--- config.mk ---
export PLATFORM = asap7
export DESIGN_NAME = lcd_timing_ctrl
export DESIGN_NICKNAME = d
export VERILOG_FILES = /design/src/rtl/lcd_timing_ctrl.sv
export SDC_FILE = /design/constraint.sdc
export NUM_CORES = 1
export LEC_CHECK = 0
export BUFFER_PORTS_ARGS = -buffer_cell BUFx2_ASAP7_75t_R
export CORE_UTILIZATION = 35
export CORNER = WC
export CTS_CLUSTER_SIZE = 25
export DETAILED_ROUTE_END_ITERATION = 7
export PLACE_DENSITY_LB_ADDON = 0.1
export SLEW_MARGIN = 20
export SYNTH_ARGS = -nofsm -noshare
export SYNTH_HDL_FRONTEND = slang
export SYNTH_SLANG_ARGS = --single-unit
--- constraint.sdc ---
# times in ps, capacitances in fF
create_clock -name CLK -period 1729 [get_ports CLK]
set_input_delay 0 -clock CLK [delete_from_list [all_inputs] [get_ports CLK]]
set_output_delay 0 -clock CLK [all_outputs]
set_load 2 [all_outputs]
--- src/rtl/lcd_timing_ctrl.sv ---
// Panel timing sequencer: NCLK = CLK/2, GREST, HD/VD/DEN and active pixel COL/ROW, frame-boundary stop.
// Define LCD_FRAME_CNT_EN to add a 16-bit FRAME_CNT output counting FRAME_START pulses.
module lcd_timing_ctrl #(
   parameter int H_ACTIVE    = 800,
   parameter int H_FRONT     = 40,
   parameter int H_SYNC      = 1,
   parameter int H_BACK      = 215,
   parameter int V_ACTIVE    = 480,
   parameter int V_FRONT     = 10,
   parameter int V_SYNC      = 1,
   parameter int V_BACK      = 34,
   parameter int GREST_TICKS = 16
) (
   input  logic        CLK,
   input  logic        RST_n,
   input  logic        ENABLE,
   output logic        NCLK,
   output logic        GREST,
   output logic        HD,
   output logic        VD,
   output logic        DEN,
   output logic [9:0]  COL,
   output logic [8:0]  ROW,
   output logic        FRAME_START,
   output logic        BUSY
`ifdef LCD_FRAME_CNT_EN
   ,
   output logic [15:0] FRAME_CNT
`endif
);

   localparam int H_TOTAL = H_SYNC + H_BACK + H_ACTIVE + H_FRONT;
   localparam int V_TOTAL = V_SYNC + V_BACK + V_ACTIVE + V_FRONT;
   localparam int H_START = H_SYNC + H_BACK;
   localparam int V_START = V_SYNC + V_BACK;
   localparam int HW      = $clog2(H_TOTAL + 1);
   localparam int VW      = $clog2(V_TOTAL + 1);
   localparam int GW      = $clog2(GREST_TICKS + 1);

   typedef enum logic [1:0] {S_IDLE, S_RESET_WAIT, S_RUN, S_DRAIN} state_t;

   state_t        state_reg, state_next;
   logic          ph_reg;
   logic [HW-1:0] hcnt_reg, hcnt_next, hcnt_adv;
   logic [VW-1:0] vcnt_reg, vcnt_next, vcnt_adv;
   logic [GW-1:0] gcnt_reg, gcnt_next;
   logic          tick, h_last, v_last;
   logic          active_next, h_in, v_in;
   logic          hd_next, vd_next, den_next, fs_next;
   logic [9:0]    col_next;
   logic [8:0]    row_next;

   // A pixel tick is the CLK edge on which NCLK falls.
   assign tick = ph_reg;
   assign NCLK = ph_reg;
   assign BUSY = (state_reg != S_IDLE);

   always_ff @(posedge CLK or negedge RST_n) begin
      if (!RST_n) begin
         ph_reg    <= 1'b0;
         state_reg <= S_IDLE;
         hcnt_reg  <= '0;
         vcnt_reg  <= '0;
         gcnt_reg  <= '0;
      end else begin
         ph_reg <= ~ph_reg;
         if (tick) begin
            state_reg <= state_next;
            hcnt_reg  <= hcnt_next;
            vcnt_reg  <= vcnt_next;
            gcnt_reg  <= gcnt_next;
         end
      end
   end

   always_comb begin
      h_last     = (hcnt_reg == HW'(H_TOTAL - 1));
      v_last     = (vcnt_reg == VW'(V_TOTAL - 1));
      hcnt_adv   = h_last ? '0 : hcnt_reg + HW'(1);
      vcnt_adv   = vcnt_reg;
      if (h_last) begin
         vcnt_adv = v_last ? '0 : vcnt_reg + VW'(1);
      end
      state_next = state_reg;
      hcnt_next  = hcnt_reg;
      vcnt_next  = vcnt_reg;
      gcnt_next  = gcnt_reg;
      case (state_reg)
         S_IDLE: begin
            hcnt_next = '0;
            vcnt_next = '0;
            gcnt_next = '0;
            if (ENABLE) state_next = S_RESET_WAIT;
         end
         S_RESET_WAIT: begin
            if (!ENABLE) begin
               state_next = S_IDLE;
               gcnt_next  = '0;
            end else if (gcnt_reg == GW'(GREST_TICKS - 1)) begin
               state_next = S_RUN;
               gcnt_next  = '0;
               hcnt_next  = '0;
               vcnt_next  = '0;
            end else begin
               gcnt_next = gcnt_reg + GW'(1);
            end
         end
         S_RUN: begin
            hcnt_next = hcnt_adv;
            vcnt_next = vcnt_adv;
            // Stopping on the very last tick of a frame skips DRAIN entirely.
            if (!ENABLE) state_next = (h_last && v_last) ? S_IDLE : S_DRAIN;
         end
         default: begin
            hcnt_next = hcnt_adv;
            vcnt_next = vcnt_adv;
            if (ENABLE)                state_next = S_RUN;
            else if (h_last && v_last) state_next = S_IDLE;
         end
      endcase
   end

   // Output values are derived from the post-tick counters so they land on the same tick.
   always_comb begin
      active_next = (state_next == S_RUN) || (state_next == S_DRAIN);
      h_in        = (hcnt_next >= HW'(H_START)) && (hcnt_next < HW'(H_START + H_ACTIVE));
      v_in        = (vcnt_next >= VW'(V_START)) && (vcnt_next < VW'(V_START + V_ACTIVE));
      hd_next     = !(active_next && (hcnt_next < HW'(H_SYNC)));
      vd_next     = !(active_next && (vcnt_next < VW'(V_SYNC)));
      den_next    = active_next && h_in && v_in;
      col_next    = '0;
      row_next    = '0;
      if (den_next) begin
         col_next = 10'(hcnt_next - HW'(H_START));
         row_next = 9'(vcnt_next - VW'(V_START));
      end
      fs_next = (state_next == S_RUN) && (hcnt_next == '0) && (vcnt_next == '0);
   end

   always_ff @(posedge CLK or negedge RST_n) begin
      if (!RST_n) begin
         GREST       <= 1'b0;
         HD          <= 1'b1;
         VD          <= 1'b1;
         DEN         <= 1'b0;
         COL         <= '0;
         ROW         <= '0;
         FRAME_START <= 1'b0;
      end else begin
         FRAME_START <= tick && fs_next;
         if (tick) begin
            GREST <= active_next;
            HD    <= hd_next;
            VD    <= vd_next;
            DEN   <= den_next;
            COL   <= col_next;
            ROW   <= row_next;
         end
      end
   end

`ifdef LCD_FRAME_CNT_EN
   always_ff @(posedge CLK or negedge RST_n) begin
      if (!RST_n) begin
         FRAME_CNT <= '0;
      end else if (tick) begin
         if ((state_reg != S_IDLE) && (state_next == S_IDLE)) FRAME_CNT <= '0;
         else if (fs_next)                                    FRAME_CNT <= FRAME_CNT + 16'd1;
      end
   end
`endif

endmodule

--- asap7_excerpts/config.mk ---
# Excerpt of asap7/config.mk
# The design's config.mk overrides what is set with ?=.
export DONT_USE_CELLS          = *x1p*_ASAP7* *xp*_ASAP7*
export DONT_USE_CELLS          += SDF* ICG*
export PLACE_DENSITY ?= 0.60
export MIN_ROUTING_LAYER       ?= M2
export MIN_CLK_ROUTING_LAYER   ?= M4
export MAX_ROUTING_LAYER       ?= M7
--- asap7_excerpts/tech.lef ---
# Excerpt of asap7/lef/asap7_tech_1x_201209.lef
LAYER M1
  TYPE ROUTING ;
  DIRECTION VERTICAL ;
  PITCH 0.036 ;
  WIDTH 0.018 ;
END M1
LAYER M2
  TYPE ROUTING ;
  DIRECTION HORIZONTAL ;
  WIDTH 0.018 ;
  PITCH 0.045 0.036 ;
END M2
LAYER M3
  TYPE ROUTING ;
  DIRECTION VERTICAL ;
  PITCH 0.036 ;
  WIDTH 0.018 ;
END M3
LAYER M4
  TYPE ROUTING ;
  DIRECTION HORIZONTAL ;
  PITCH 0.048 ;
  WIDTH 0.024 ;
END M4
LAYER M5
  TYPE ROUTING ;
  DIRECTION VERTICAL ;
  PITCH 0.048 ;
  WIDTH 0.024 ;
END M5
LAYER M6
  TYPE ROUTING ;
  DIRECTION HORIZONTAL ;
  PITCH 0.064 ;
  WIDTH 0.032 ;
END M6
LAYER M7
  TYPE ROUTING ;
  DIRECTION VERTICAL ;
  PITCH 0.064 ;
  WIDTH 0.032 ;
  TYPE ROUTING ;
  DIRECTION VERTICAL ;
END M7
# Excerpt of asap7/lef/asap7sc7p5t_28_R_1x_220121a.lef
SITE asap7sc7p5t
  CLASS CORE ;
  SIZE 0.054 BY 0.270 ;
END asap7sc7p5t
--- asap7_excerpts/setRC.tcl ---
# Excerpt of asap7/setRC.tcl
# kohm/um and fF/um, for estimates until the routed wires are extracted.
set_layer_rc -layer M2 -resistance 4.62311E-02 -capacitance 1.84542E-01
set_layer_rc -layer M3 -resistance 3.63251E-02 -capacitance 1.53955E-01
set_layer_rc -layer M4 -resistance 2.03083E-02 -capacitance 1.89434E-01
set_layer_rc -layer M5 -resistance 1.93005E-02 -capacitance 1.71593E-01
set_layer_rc -layer M6 -resistance 1.18619E-02 -capacitance 1.76146E-01
set_layer_rc -layer M7 -resistance 1.25311E-02 -capacitance 1.47030E-01
set_wire_rc -signal -resistance 3.23151E-02 -capacitance 1.73323E-01
set_wire_rc -clock -resistance 5.13971E-02 -capacitance 1.44549E-01
--- asap7_excerpts/cells.lib ---
/* Parts of the Liberty data used for synthesis and timing (excerpt, values as in the source).
   Cells: for some kinds of gate, the type with the most instances after synthesis of the first run.
   It also covers part of the worst setup path after synthesis of the first run. Some of that path's
   arcs have their delay table, in full. The other tables are samples, cut to their first index
   points. All files have the units and conditions of the first. Everything else is left out. */
/* asap7/lib/NLDM/asap7sc7p5t_INVBUF_RVT_SS_nldm_220122.lib.gz */
library (asap7sc7p5t_INVBUF_RVT_SS_nldm_211120) {
  delay_model : table_lookup;
  capacitive_load_unit (1,ff);
  leakage_power_unit : "1pW";
  time_unit : "1ps";
  voltage_unit : "1V";
  nom_temperature : 100;
  nom_voltage : 0.63;
  operating_conditions (PVT_0P63V_100C) {
    process : 1;
    temperature : 100;
    voltage : 0.63;
  }
  lu_table_template (delay_template_7x7_x1) {
    variable_1 : input_net_transition;
    variable_2 : total_output_net_capacitance;
  }
  cell (BUFx6f_ASAP7_75t_R) {
    area : 0.1458;
    pin (Y) {
      direction : output;
      function : "A";
      timing () {
        related_pin : "A";
        timing_sense : positive_unate;
        timing_type : combinational;
        cell_rise (delay_template_7x7_x1) {
          index_1 ("5, 10, 20, 40, 80, 160, 320");
          index_2 ("2.88, 5.76, 11.52, 23.04, 46.08, 92.16, 184.32");
          values ( \
            "20.5335, 24.3213, 31.0418, 43.7513, 68.6791, 118.332, 217.476", \
            "22.4354, 26.2877, 32.9521, 45.683, 70.6435, 120.283, 219.439", \
            "26.0903, 29.8465, 36.5101, 49.2132, 74.2049, 123.891, 223.056", \
            "32.6793, 36.4116, 43.1712, 55.8653, 80.8319, 130.511, 229.672", \
            "41.9632, 45.89, 52.7456, 65.4894, 90.5078, 140.126, 239.295", \
            "55.0518, 59.2984, 66.3618, 79.146, 104.113, 153.693, 252.871", \
            "72.2747, 77.3622, 84.9622, 97.9026, 122.668, 172.183, 271.924" \
          );
        }
      }
    }
    pin (A) {
      direction : input;
      capacitance : 1.11924;
    }
  }
  cell (INVx1_ASAP7_75t_R) {
    area : 0.04374;
    leakage_power () {
      value : 707.158;
    }
    pin (Y) {
      direction : output;
      function : "!A";
    }
    pin (A) {
      direction : input;
      capacitance : 0.578766;
    }
  }
}
/* asap7/lib/NLDM/asap7sc7p5t_OA_RVT_SS_nldm_211120.lib.gz */
library (asap7sc7p5t_OA_RVT_SS_nldm_211120) {
  lu_table_template (delay_template_7x7_x1) {
    variable_1 : input_net_transition;
    variable_2 : total_output_net_capacitance;
  }
  cell (OA211x2_ASAP7_75t_R) {
    area : 0.11664;
    pin (Y) {
      direction : output;
      function : "(A1 * B * C) + (A2 * B * C)";
      timing () {
        related_pin : "A1";
        timing_sense : positive_unate;
        timing_type : combinational;
        cell_fall (delay_template_7x7_x1) {
          index_1 ("5, 10, 20, 40, 80, 160, 320");
          index_2 ("1.44, 2.88, 5.76, 11.52, 23.04, 46.08, 92.16");
          values ( \
            "48.7493, 54.8439, 64.547, 80.7502, 109.99, 166.318, 278.167", \
            "49.9649, 56.0692, 65.7736, 81.9416, 111.195, 167.538, 279.357", \
            "52.2261, 58.3237, 67.9616, 84.1614, 113.373, 169.702, 281.57", \
            "56.8861, 62.9885, 72.6912, 88.8438, 118.083, 174.419, 286.267", \
            "65.9658, 72.1268, 81.8807, 97.9023, 127.023, 183.384, 295.138", \
            "79.7234, 86.2773, 96.5354, 113.163, 142.785, 199.203, 310.913", \
            "99.7409, 106.917, 117.877, 135.451, 165.633, 221.99, 334.234" \
          );
        }
      }
    }
    pin (A1) {
      direction : input;
      capacitance : 0.452518;
    }
    pin (A2) {
      direction : input;
      capacitance : 0.481403;
    }
    pin (B) {
      direction : input;
      capacitance : 0.364942;
    }
    pin (C) {
      direction : input;
      capacitance : 0.375156;
    }
  }
  cell (OA21x2_ASAP7_75t_R) {
    area : 0.10206;
    leakage_power () {
      value : 2495.68;
    }
    pin (Y) {
      direction : output;
      function : "(A1 * B) + (A2 * B)";
    }
    pin (A1) {
      direction : input;
      capacitance : 0.513005;
    }
    pin (A2) {
      direction : input;
      capacitance : 0.542924;
    }
    pin (B) {
      direction : input;
      capacitance : 0.531608;
    }
  }
}
/* asap7/lib/NLDM/asap7sc7p5t_SEQ_RVT_SS_nldm_220123.lib */
library (asap7sc7p5t_SEQ_RVT_SS_nldm_220123) {
  power_lut_template (passive_power_template_7x1) {
    variable_1 : input_transition_time;
  }
  cell (DFFASRHQNx1_ASAP7_75t_R) {
    area : 0.37908;
    leakage_power () {
      value : 4004.39;
    }
    pin (QN) {
      direction : output;
      function : "IQN";
    }
    pin (CLK) {
      direction : input;
      capacitance : 0.433982;
      internal_power () {
        when : "(!D * !RESETN * !SETN * !QN)";
        rise_power (passive_power_template_7x1) {
          index_1 ("5, 10");
          values ( \
            "0.212268, 0.210696" \
          );
        }
      }
    }
    pin (D) {
      direction : input;
      capacitance : 0.527811;
    }
    pin (RESETN) {
      direction : input;
      capacitance : 0.704025;
    }
    pin (SETN) {
      direction : input;
      capacitance : 1.02641;
    }
    ff (IQN,IQNN) {
      clear : "!SETN";
      clocked_on : "CLK";
      next_state : "!D";
      preset : "!RESETN";
    }
  }
}
/* asap7/lib/NLDM/asap7sc7p5t_SIMPLE_RVT_SS_nldm_211120.lib.gz */
library (asap7sc7p5t_SIMPLE_RVT_SS_nldm_211120) {
  lu_table_template (delay_template_7x7_x1) {
    variable_1 : input_net_transition;
    variable_2 : total_output_net_capacitance;
  }
  cell (AND4x1_ASAP7_75t_R) {
    area : 0.10206;
    pin (Y) {
      direction : output;
      function : "(A * B * C * D)";
      timing () {
        related_pin : "C";
        timing_sense : positive_unate;
        timing_type : combinational;
        cell_rise (delay_template_7x7_x1) {
          index_1 ("5, 10, 20, 40, 80, 160, 320");
          index_2 ("0.72, 1.44, 2.88, 5.76, 11.52, 23.04, 46.08");
          values ( \
            "42.6925, 49.1964, 60.2025, 79.7712, 117.068, 190.849, 338.085", \
            "43.8731, 50.4085, 61.403, 80.9783, 118.27, 192.053, 339.292", \
            "45.9436, 52.4657, 63.4462, 83.0144, 120.322, 194.108, 341.348", \
            "49.8562, 56.3401, 67.2773, 86.8373, 124.142, 197.926, 345.17", \
            "56.5809, 63.245, 74.4758, 94.2059, 131.554, 205.337, 352.605", \
            "67.1989, 74.1178, 85.4863, 105.533, 143.366, 217.299, 364.518", \
            "83.2477, 90.7272, 102.639, 123.149, 161.103, 235.43, 382.97" \
          );
        }
      }
    }
    pin (A) {
      direction : input;
      capacitance : 0.553061;
    }
    pin (B) {
      direction : input;
      capacitance : 0.510941;
    }
    pin (C) {
      direction : input;
      capacitance : 0.507309;
    }
    pin (D) {
      direction : input;
      capacitance : 0.526481;
    }
  }
  cell (NAND2x1_ASAP7_75t_R) {
    area : 0.08748;
    leakage_power () {
      value : 1019.9;
    }
    pin (Y) {
      direction : output;
      function : "(!A) + (!B)";
    }
    pin (A) {
      direction : input;
      capacitance : 0.924899;
    }
    pin (B) {
      direction : input;
      capacitance : 0.924444;
    }
  }
}
Cells and area after synthesis of the first run, for the excerpt's cell types
- instances and area (cell ; number ; total area (um2)):
    DFFASRHQNx1 ; 52 ; 19.712
    INVx1 ; 52 ; 2.274
    OA21x2 ; 37 ; 3.776
    NAND2x1 ; 34 ; 2.974
    OA211x2 ; 5 ; 0.583
    BUFx6f ; 4 ; 0.583
    AND4x1 ; 2 ; 0.204
    types not in the excerpt (30) ; 198 ; 22.132
    total ; 384 ; 52.240

Slew, load and delay along the worst setup path after synthesis of the first run
OpenSTA, ideal clock, no wires.
- path type: flip-flop to flip-flop
- clock arrival at the launching flip-flop: 0.0 ps
- arcs (cell ; arc ; edge in and out ; slew at the input (ps) ; fanout ; load (fF) ; arc delay (ps) ; arrival at the output (ps)):
    DFFASRHQNx1 ; CLK to QN ; rise to fall ; 0.0 ; 6 ; 4.03 ; 110.3 ; 110.3
    OR4x1 ; A to Y ; fall to fall ; 70.9 ; 5 ; 3.60 ; 85.8 ; 196.1
    OA211x2 ; A1 to Y ; fall to fall ; 51.7 ; 1 ; 0.59 ; 55.9 ; 252.0
    BUFx3 ; A to Y ; fall to fall ; 20.1 ; 10 ; 6.05 ; 39.7 ; 291.7
    AO32x1 ; B2 to Y ; fall to fall ; 27.4 ; 6 ; 3.32 ; 65.9 ; 357.5
    AND5x1 ; C to Y ; fall to fall ; 43.2 ; 1 ; 0.92 ; 46.0 ; 403.5
    NAND2x1 ; B to Y ; fall to rise ; 16.3 ; 1 ; 0.51 ; 14.8 ; 418.3
    AND4x1 ; C to Y ; rise to rise ; 18.6 ; 1 ; 0.84 ; 46.7 ; 465.0
    OA221x2 ; C to Y ; rise to rise ; 24.8 ; 2 ; 1.63 ; 36.9 ; 501.9
    BUFx6f ; A to Y ; rise to rise ; 20.1 ; 10 ; 4.08 ; 27.7 ; 529.6
    AO32x1 ; A1 to Y ; rise to rise ; 16.1 ; 1 ; 0.59 ; 34.6 ; 564.2
    BUFx3 ; A to Y ; rise to rise ; 20.3 ; 1 ; 0.53 ; 24.9 ; 589.1
- data arrival time: 589.1 ps
- required time: 1696.0 ps
- setup slack: 1107.0 ps

==> impl_metrics.yaml, run 1 <==
finish:
  num-fill-cells: 760
  fin_nets: 449
  multi_input_comb_area_um2: 27.34
  largest_reg_flops: 11
  regArea_um2: 19.71
  area_delta_synth_final_pct: 10.38
  antenna_cells: 0
  stdcell_area_um2: 57.66
  fin_util_pct: 39.95
  layout.cells.non_filler: 535
  drive_gt1_share_pct: 30.87
power_and_ir_drop:
  combPwrFrac_pct: 7.0
  p_sw_share_pct: 30.51
  irDropWorstVdd_mv: 0.3426
  switchingPower_mw: 0.01053
  p_leak_nw: 688.0
  power.density_nw_per_um2: 598.4
  power_frac_seq_pct: 48.7
  power_mw: 0.03451
  internal-power_mw: 0.02329
  power.share.clock_pct: 44.4
sta:
  setup_ws_ps: 1001
  hold_violations: 0
  drv_slew: 0
  relSlewSlack_pct: 37.32
  fin_crit_ps: 728.4
  finalSetupViolCount: 0
  finalSetupTns_ps: 0
  max_freq_ghz: 1.373
  clock_skew_ps: 7.001
  hold_ws_ps: 4.516
  fin_crit_sh_pct: 42.13
  worstMarginPinSlew_ps: 200.6
  rsz0062_at_grt: "false"
global_route:
  grt_use_total_pct: 6.867
  grt_pass1_vias: 3361
  grt_pass1_wl_um: 1719
  grt-ovfl-total: 0
  grt_max_degree: 35
die:
  start_util_pct: 36.19
  die_height_um: 14.22
  placementRows: 44
  dieArea_um2: 202.1
  die-width_um: 14.22
  core_area_um2: 144.3
  io_pins: 29
synthesis:
  synth_seq_area_share_pct: 37.73
  synth_ff_type: "DFFASRHQNx1"
  syn-cell-area_um2: 52.24
  synth.top_cell.area_share_pct: 37.73
  synth_warnings: 1
  synth_cell_type_count: 37
  synth_commonest_cells: "DFFASRHQNx1 (52), INVx1 (52), OA21x2 (37)"
  synth_area_per_cell_um2: 0.1360
  yosysTopAreaCell: "DFFASRHQNx1"
  synth_seq_cells: 52
  async_reset_ff_share_pct: 100.0
  synthCells: 384
  synth_area_leaders: "DFFASRHQNx1 (38%), OA21x2 (7.2%), NAND2x1 (5.7%)"
placed_design:
  dp.cells: 523
  dpl_worst_slack_ps: 1007
  port_buffers: 28
  gp_congestion: 0.5376
  postPlaceCellArea_um2: 56.53
  dpl.hpwl_um: 791.8
cts:
  ctsHtreeMaxLevel: 2
  cts_tree: "built"
  cts_buffers: 5
  clock-sinks: 52
  ctsRootBufferMaster: "BUFx4"
  insertion_delay_ps: 88
  cts_resized: 0
  clk_pin_slew_worst_paths_ps: 43
  clockBufferDepth: 2
run:
  maxCapViolations: 0
hold_path:
  hold_path.class: "input port to asynchronous set/reset pin"
route:
  wl_m3_um: 561
  drt_iter0_drc: 74
  viasPerCell: 6.963
  drc: 0
  wl_per_cell_um: 2.032
  routed_wl_um: 1087
  wl_m2_um: 445
  antenna_left: 0
  via_count: 3725
  first_pass_iters: 4
  m4_length_um: 50
  dr.max_layer_used: "M5"
run_status:
  status: "finished, final reports clean"
critical_path:
  path_max_fanout: 20
  setup.worst_path.start_class: "flip-flop"
  end_kind: "flip-flop"
  required_ps: 1790
  worstPathArrival_ps: 790
  crit_type: "flip-flop to flip-flop"
worst max-delay path, stage by stage (launching register included):
cell	delay, ps
DFFASRHQNx1	147
AND2x2	59
AND5x1	117
AND4x2	99
AO32x1	62
OA21x2	46
AND3x1	40
OA221x2	74
AO32x1	55
path summary, 6_finish.rpt:
| kind | end | slack [ps] | depth (start not counted) | from |
|---|---|---|---|---|
| hold reg to reg | HD | 86 | 1 | HD |
| min in group CLK | state_reg[0] | 15 | 5 | ENABLE |
| hold / removal | gcnt_reg[1] | 5 | 4 | RST_n |
| max in group asynchronous | VD | 1632 | 4 | RST_n |
| setup / recovery | ROW[7] | 1001 | 8 | hcnt_reg[9] |
| setup reg to reg | ROW[7] | 1001 | 8 | hcnt_reg[9] |
cells in the final DEF, fill, tap and decap left out, drive strengths merged, types with 3 or more instances in the layout:
master / synthesis / final
NAND2: 35 / 35
AO21: 18 / 18
AO32: 10 / 10
AND3: 10 / 10
AOI21: 6 / 6
OR4: 14 / 14
AND2: 11 / 11
OA21: 37 / 37
AO31: 5 / 5
OAI22: 4 / 4
INV: 52 / 53
AND4: 3 / 3
OR3: 12 / 12
OA211: 5 / 5
AO22: 19 / 19
TIEHI: 1 / 52
AND5: 4 / 4
OR2: 5 / 5
BUF: 32 / 43
NOR2: 11 / 11
OAI21: 12 / 12
DFFASRHQN: 52 / 52
XNOR2: 11 / 11
OR5: 6 / 6
power groups by stage:
stage | clock (mW) | sequential [mW] | combinational, mW
2_1_floorplan | 0 | 0.0174 | 0.00155
3_3_place_gp | 0 | 0.0174 | 0.00227
3_5_place_dp | 0 | 0.0174 | 0.00228
4_1_cts | 0.0157 | 0.0168 | 0.00240
5_1_grt | 0.0166 | 0.0168 | 0.00258
6_report | 0.0153 | 0.0168 | 0.00240
final cells by class:
| type | count | area share (%) |
|---|---|---|
| clock buffer | 7 | 1.315 |
| clock inverter | 1 | 0.1517 |
| inverter | 52 | 3.944 |
| multi-input combinational | 247 | 47.41 |
| sequential | 52 | 34.18 |
| tap | 88 | 4.450 |
| tie | 52 | 3.944 |
| timing repair buffer | 36 | 4.602 |
repair_timing:
action                    4_1_cts  5_1_grt
hold endpoints to repair       30        0
hold buffers                    4        0
setup buffers                   0        0
per-layer routing:
metal / vias up / global-route usage [%]
M7: - / 0
M6: 0 / 0
M5: 0 / 1.673
M4: 31 / 1.684
M3: 134 / 14.32
M2: 2153 / 15.59
M1: 1407 / -
cells by family after synthesis:
family / synth area share (%)
compound gates: 28.16
other cells: 0.08373
simple gates: 20.18
xor+xnor: 3.991
buf+inv: 9.852
flops: 37.73
No activity file was read; power rests on OpenSTA's default activity.
==> run 2: changes to the inputs <==
- clock period: 1729 -> 730 ps (I/O delays scaled with it)
==> run 2 against run 1 <==
Compared with the run above: critical path depth did not move; via count increased by 1.7%; die area did not move; register-to-register slack lost 950 ps; combinational power up 110%; wire length up 3.9%.
==> impl_metrics.yaml, run 2 (synthesis results as in run 1) <==
run_status:
  status: "finished, final reports clean"
power_and_ir_drop:
  internal-power_mw: 0.05972
  power_mw: 0.08636
  power.density_nw_per_um2: 1456
  p_sw_share_pct: 29.99
  irDropWorstVdd_mv: 0.7476
  switchingPower_mw: 0.02590
  combPwrFrac_pct: 5.8
  p_leak_nw: 743.7
  power.share.clock_pct: 48.3
  power_frac_seq_pct: 45.9
critical_path:
  setup.worst_path.start_class: "flip-flop"
  crit_type: "flip-flop to flip-flop"
  path_max_fanout: 20
  worstPathArrival_ps: 739
  end_kind: "flip-flop"
  required_ps: 792
sta:
  hold_violations: 0
  rsz0062_at_grt: "false"
  max_freq_ghz: 1.479
  relSlewSlack_pct: 35.77
  finalSetupTns_ps: 0
  fin_crit_ps: 676.3
  clock_skew_ps: 6.851
  fin_crit_sh_pct: 92.64
  drv_slew: 0
  finalSetupViolCount: 0
  setup_ws_ps: 53.74
  worstMarginPinSlew_ps: 205.5
placed_design:
  gp_congestion: 0.5401
  dpl.hpwl_um: 822.4
  port_buffers: 28
  dpl_worst_slack_ps: 54.74
  postPlaceCellArea_um2: 57.40
global_route:
  m3_usage_pct: 14.61
  busiest_layer: "M2"
  grt_max_degree: 58
  grt_pass1_vias: 3431
  use_m2_pct: 16.09
  grt-ovfl-total: 0
  m4_usage_pct: 1.724
  grt_use_total_pct: 7.020
  grt_pass1_wl_um: 1759
route:
  drt_iter0_drc: 84
  antenna_left: 0
  routed_wl_um: 1129
  drc: 0
  first_pass_iters: 3
  wl_per_cell_um: 2.056
  via_count: 3790
  viasPerCell: 6.903
cts:
  cts_tree: "built"
  ctsHtreeMaxLevel: 2
  clockBufferDepth: 2
  clk_pin_slew_worst_paths_ps: 46
  ctsRootBufferMaster: "BUFx4"
  insertion_delay_ps: 89
  cts_buffers: 5
  clock-sinks: 52
die:
  core_area_um2: 144.3
  die-width_um: 14.22
  start_util_pct: 36.19
  die_height_um: 14.22
  io_pins: 29
  dieArea_um2: 202.1
  placementRows: 44
finish:
  num-fill-cells: 763
  antenna_cells: 0
  drive_gt1_share_pct: 32.97
  stdcell_area_um2: 59.31
  area_delta_synth_final_pct: 13.54
  final_cell_mix: "DFFASRHQNx1 (52), TIEHIx1 (52), INVx1 (52)"
  fin_nets: 463
  largest_reg_flops: 11
run:
  maxCapViolations: 0
hold_path:
  hold_path.class: "input port to flip-flop"
==> run 2: changes by cell type in the layout (fill, tap and decap cells not counted) <==
cell	previous run	this run
BUFx2	35	45
BUFx10	0	2
BUFx12f	0	2
INVx4	1	0
INVx5	0	1
BUFx6f	0	1
BUFx8	1	0
==> run 2: what timing repair did <==
| action | CTS | global route |
|---|---|---|
| setup endpoints to repair | 0 | 0 |
| hold endpoints to repair | 35 | 0 |
| gates resized for setup | 0 | 0 |
| hold buffers | 5 | 0 |
| setup buffers | 0 | 0 |
==> run 2: critical path, cell delays in order (launching register included) <==
cell and delay (ps):
DFFASRHQNx1 134, OR4x1 106, OR3x1 79, AO32x1 71, AND5x1 51, NAND2x1 16
AND4x1 56, OA221x2 79, AO32x1 56
==> run 2: power by group through the flow <==
stage	clock network, mW	logic (mW)	registers [mW]
final	0.0417	0.00499	0.0396
after global routing	0.0448	0.00544	0.0396
after CTS	0.0430	0.00498	0.0396
after detailed placement	0	0.00463	0.0410
after global placement	0	0.00461	0.0410
after floorplan	0	0.00287	0.0410
==> run 2: layout make-up <==
type	instances	area (um2)	share of cell area, %
clock buffers	7	0.9185	1.549
repair buffers	50	4.126	6.957
inverters	52	2.274	3.835
tie cells	52	2.274	3.835
well taps	88	2.566	4.326
flip-flops and latches	52	19.71	33.24
multi-input cells	247	27.34	46.09
clock inverters	1	0.1021	0.1721
==> run 2: per-stage QoR <==
stage	utilization (%)	cells	hold slack [ps]
after floorplan	-	435	-42.84
after global placement	39.77	534	27.68
after detailed placement	39.77	534	29.04
after CTS	40.73	547	9.156
after global routing	41.09	549	14.71
final	41.09	549	12.37
==> run 2: layer usage <==
metal	part of all wire, %	routed length [um]
M3	52	587
M5	2.0	23
M2	42	469
M6	0	0
M7	0	0
M4	4.3	48
==> run 2: final timing paths <==
kind                       depth (start not counted)            to  slack, ps         from
setup / recovery                                   8        ROW[8]         54  hcnt_reg[0]
hold / removal                                     5  state_reg[0]         12       ENABLE
setup reg to reg                                   8        ROW[8]         54  hcnt_reg[0]
hold reg to reg                                    1            HD         84           HD
max in group asynchronous                          5            VD        598        RST_n
min in group asynchronous                          5   FRAME_START         21        RST_n
==> run 3: changes to the inputs <==
- ABC_AREA: unset -> 1
==> run 3 against run 2 <==
Compared with the run above: synthesized cell count up 26%; critical path depth increased by 5; clock power decreased by 13%; count of clock-buffer cells in the layout decreased by 1; global-route usage is 0.13 points lower; clock skew increased by 1.1 ps; core utilization down 1.8 points; die area increased by 14%; maximum frequency decreased by 1.4%.
==> impl_metrics.yaml, run 3 <==
run_status:
  status: "finished, final reports clean"
synthesis:
  yosysMostFrequentCell: "INVx1"
  synth_area_leaders: "DFFASRHQNx1 (33%), NOR2x1 (8.5%), OAI21x1 (8.5%)"
  synth_seq_cells: 52
  synth_warnings: 1
  synthCells: 483
  synth_area_per_cell_um2: 0.1254
  synth_fa_ha_area_share_pct: 0
  async_reset_ff_share_pct: 100.0
  synth.top_cell.area_share_pct: 32.55
  synth_seq_area_share_pct: 32.55
  synth_ff_type: "DFFASRHQNx1"
  syn-cell-area_um2: 60.57
  synth_commonest_cells: "INVx1 (79), NOR2x1 (59), DFFASRHQNx1 (52)"
  synth_cell_type_count: 33
  synthSimpleGateAreaFrac_pct: 32.84
  synth_comb_area_leader: "simple AND/OR/NAND/NOR gates"
  synth_xor_area_share_pct: 3.972
  synth-compound-area-share_pct: 20.15
  yosysTopAreaCell: "DFFASRHQNx1"
sta:
  finalSetupViolCount: 0
  worstMarginPinSlew_ps: 225.6
  hold_violations: 0
  relSlewSlack_pct: 29.49
  fin_crit_sh_pct: 93.99
  clock_skew_ps: 7.969
  drv_slew: 0
  setup_ws_ps: 43.87
  rsz0062_at_grt: "false"
  fin_crit_ps: 686.1
  max_freq_ghz: 1.457
  finalSetupTns_ps: 0
run:
  maxCapViolations: 0
cts:
  clk_pin_slew_worst_paths_ps: 50
  insertion_delay_ps: 90
  clock-sinks: 52
  ctsHtreeMaxLevel: 2
  cts_setup_buffers: 0
  ctsRootBufferMaster: "BUFx4"
  holdBufCountCts: 5
  cts_buffers: 5
  cts_tree: "built"
  clockBufferDepth: 2
  cts_resized: 0
critical_path:
  reg2reg_depth: 13
  setup.worst_path.start_class: "flip-flop"
  crit_family: "simple AND/OR/NAND/NOR gates"
  crit_top_cell: "NAND2x2"
  worstPathArrival_ps: 768
  timing.rr.end: "DEN"
  path_cells: "NOR2x2 > NAND2x2 > OR3x2 > NAND2x2 > NOR2x1 > AOI21x1 > NOR2x2 > NOR2x2 > NAND2x2 > NAND2x2 > NAND2x2 > NAND3x2 > OAI21x1"
  required_ps: 812
  max_stage_delay_ps: 117
  end_kind: "flip-flop"
  path_max_fanout: 17
  crit_type: "flip-flop to flip-flop"
  cp_slowest_cell: "DFFASRHQNx1"
  crit_buf_inv: 0
  r2r_slack_ps: 44
  timing.rr.start: "gcnt_reg[2]"
route:
  wl_per_cell_um: 1.883
  via_count: 4070
  first_pass_iters: 4
  viasPerCell: 6.204
  antenna_left: 0
  routed_wl_um: 1235
  drt_iter0_drc: 69
  m4_length_um: 60
  wl_m3_um: 601
  drc: 0
  wl_m2_um: 552
hold_path:
  hold_path.class: "input port to asynchronous set/reset pin"
power_and_ir_drop:
  irDropWorstVdd_mv: 0.6466
  p_leak_nw: 777.8
  power.density_nw_per_um2: 1292
global_route:
  grt_pass1_wl_um: 1980
  grt_pass1_vias: 3782
  grt_use_total_pct: 6.889
  grt-ovfl-total: 0
  grt_max_degree: 37
placed_design:
  gp_congestion: 0.5585
  dpl.hpwl_um: 940.3
  port_buffers: 28
  dpl_worst_slack_ps: 43.92
finish:
  final_cell_mix: "INVx1 (78), NOR2x1 (59), DFFASRHQNx1 (52), TIEHIx1 (52), NAND2x1 (51)"
  antenna_cells: 0
  largest_reg_flops: 11
  fin_nets: 562
  fin_util_pct: 39.30
  drive_gt1_share_pct: 22.14
  final_common_cell: "INVx1"
  area_delta_synth_final_pct: 10.35
die:
  start_util_pct: 35.61
  dieArea_um2: 229.6
  core_area_um2: 170.1
  io_pins: 29
  die-width_um: 15.15
  die_height_um: 15.15
  placementRows: 48
==> run 3: per-layer routing <==
layer	GRT usage (%)	up-vias	part of all wire [%]
M7	0	-	0
M6	0	0	0
M5	1.311	0	1.6
M4	1.691	17	4.9
M3	13.59	118	49
M2	16.89	2323	45
M1	-	1612	-
==> run 3: layout make-up <==
cell class                 count  area, um2
tie                           52      2.274
sequential                    52      19.71
timing repair buffer          41      3.018
tap                           96      2.799
multi-input combinational    323      34.50
inverter                      84      3.762
clock buffer                   6     0.5832
clock inverter                 2     0.1895
fill                         914      103.2
==> run 3: worst max path at each step <==
stage,start,endpoint,cells past startpoint
2_1_floorplan,hcnt_reg[5],ROW[0],14
3_3_place_gp,gcnt_reg[0],DEN,13
3_5_place_dp,gcnt_reg[2],DEN,13
4_1_cts,gcnt_reg[2],DEN,13
5_1_grt,gcnt_reg[2],DEN,13
6_report,gcnt_reg[2],DEN,13
==> run 3: metrics by stage <==
step	total power [mW]	hold slack, ps	area (um2)	std cells
3_3_place_gp	0.05122	30.73	65.70	643
6_report	0.08634	1.569	66.83	656
5_1_grt	0.09043	3.299	66.83	656
2_1_floorplan	0.05000	-42.84	62.80	534
4_1_cts	0.08751	2.868	66.83	656
3_5_place_dp	0.05123	30.76	65.70	643
==> run 3: cell families (layout without fill, tap and decap cells) <==
family | count (synthesis) | in the layout
and+or+nand+nor | 197 | 197
AOI/OAI and AO/OA | 111 | 111
buffers and inverters | 107 | 133
DFF | 52 | 52
xor gates and xnor gates | 15 | 15
other | 1 | 52
==> run 3: power by group <==
group | internal [mW] | total (mW) | switching (mW)
Sequential | 0.0377 | 0.0386 | 0.000784
Clock | 0.0122 | 0.0361 | 0.0240
Combinational | 0.00318 | 0.0117 | 0.00781
==> run 3: worst min-delay path, cell delays in order <==
cell and delay (ps):
BUFx2 19, BUFx2 23, BUFx3 25, BUFx2 82
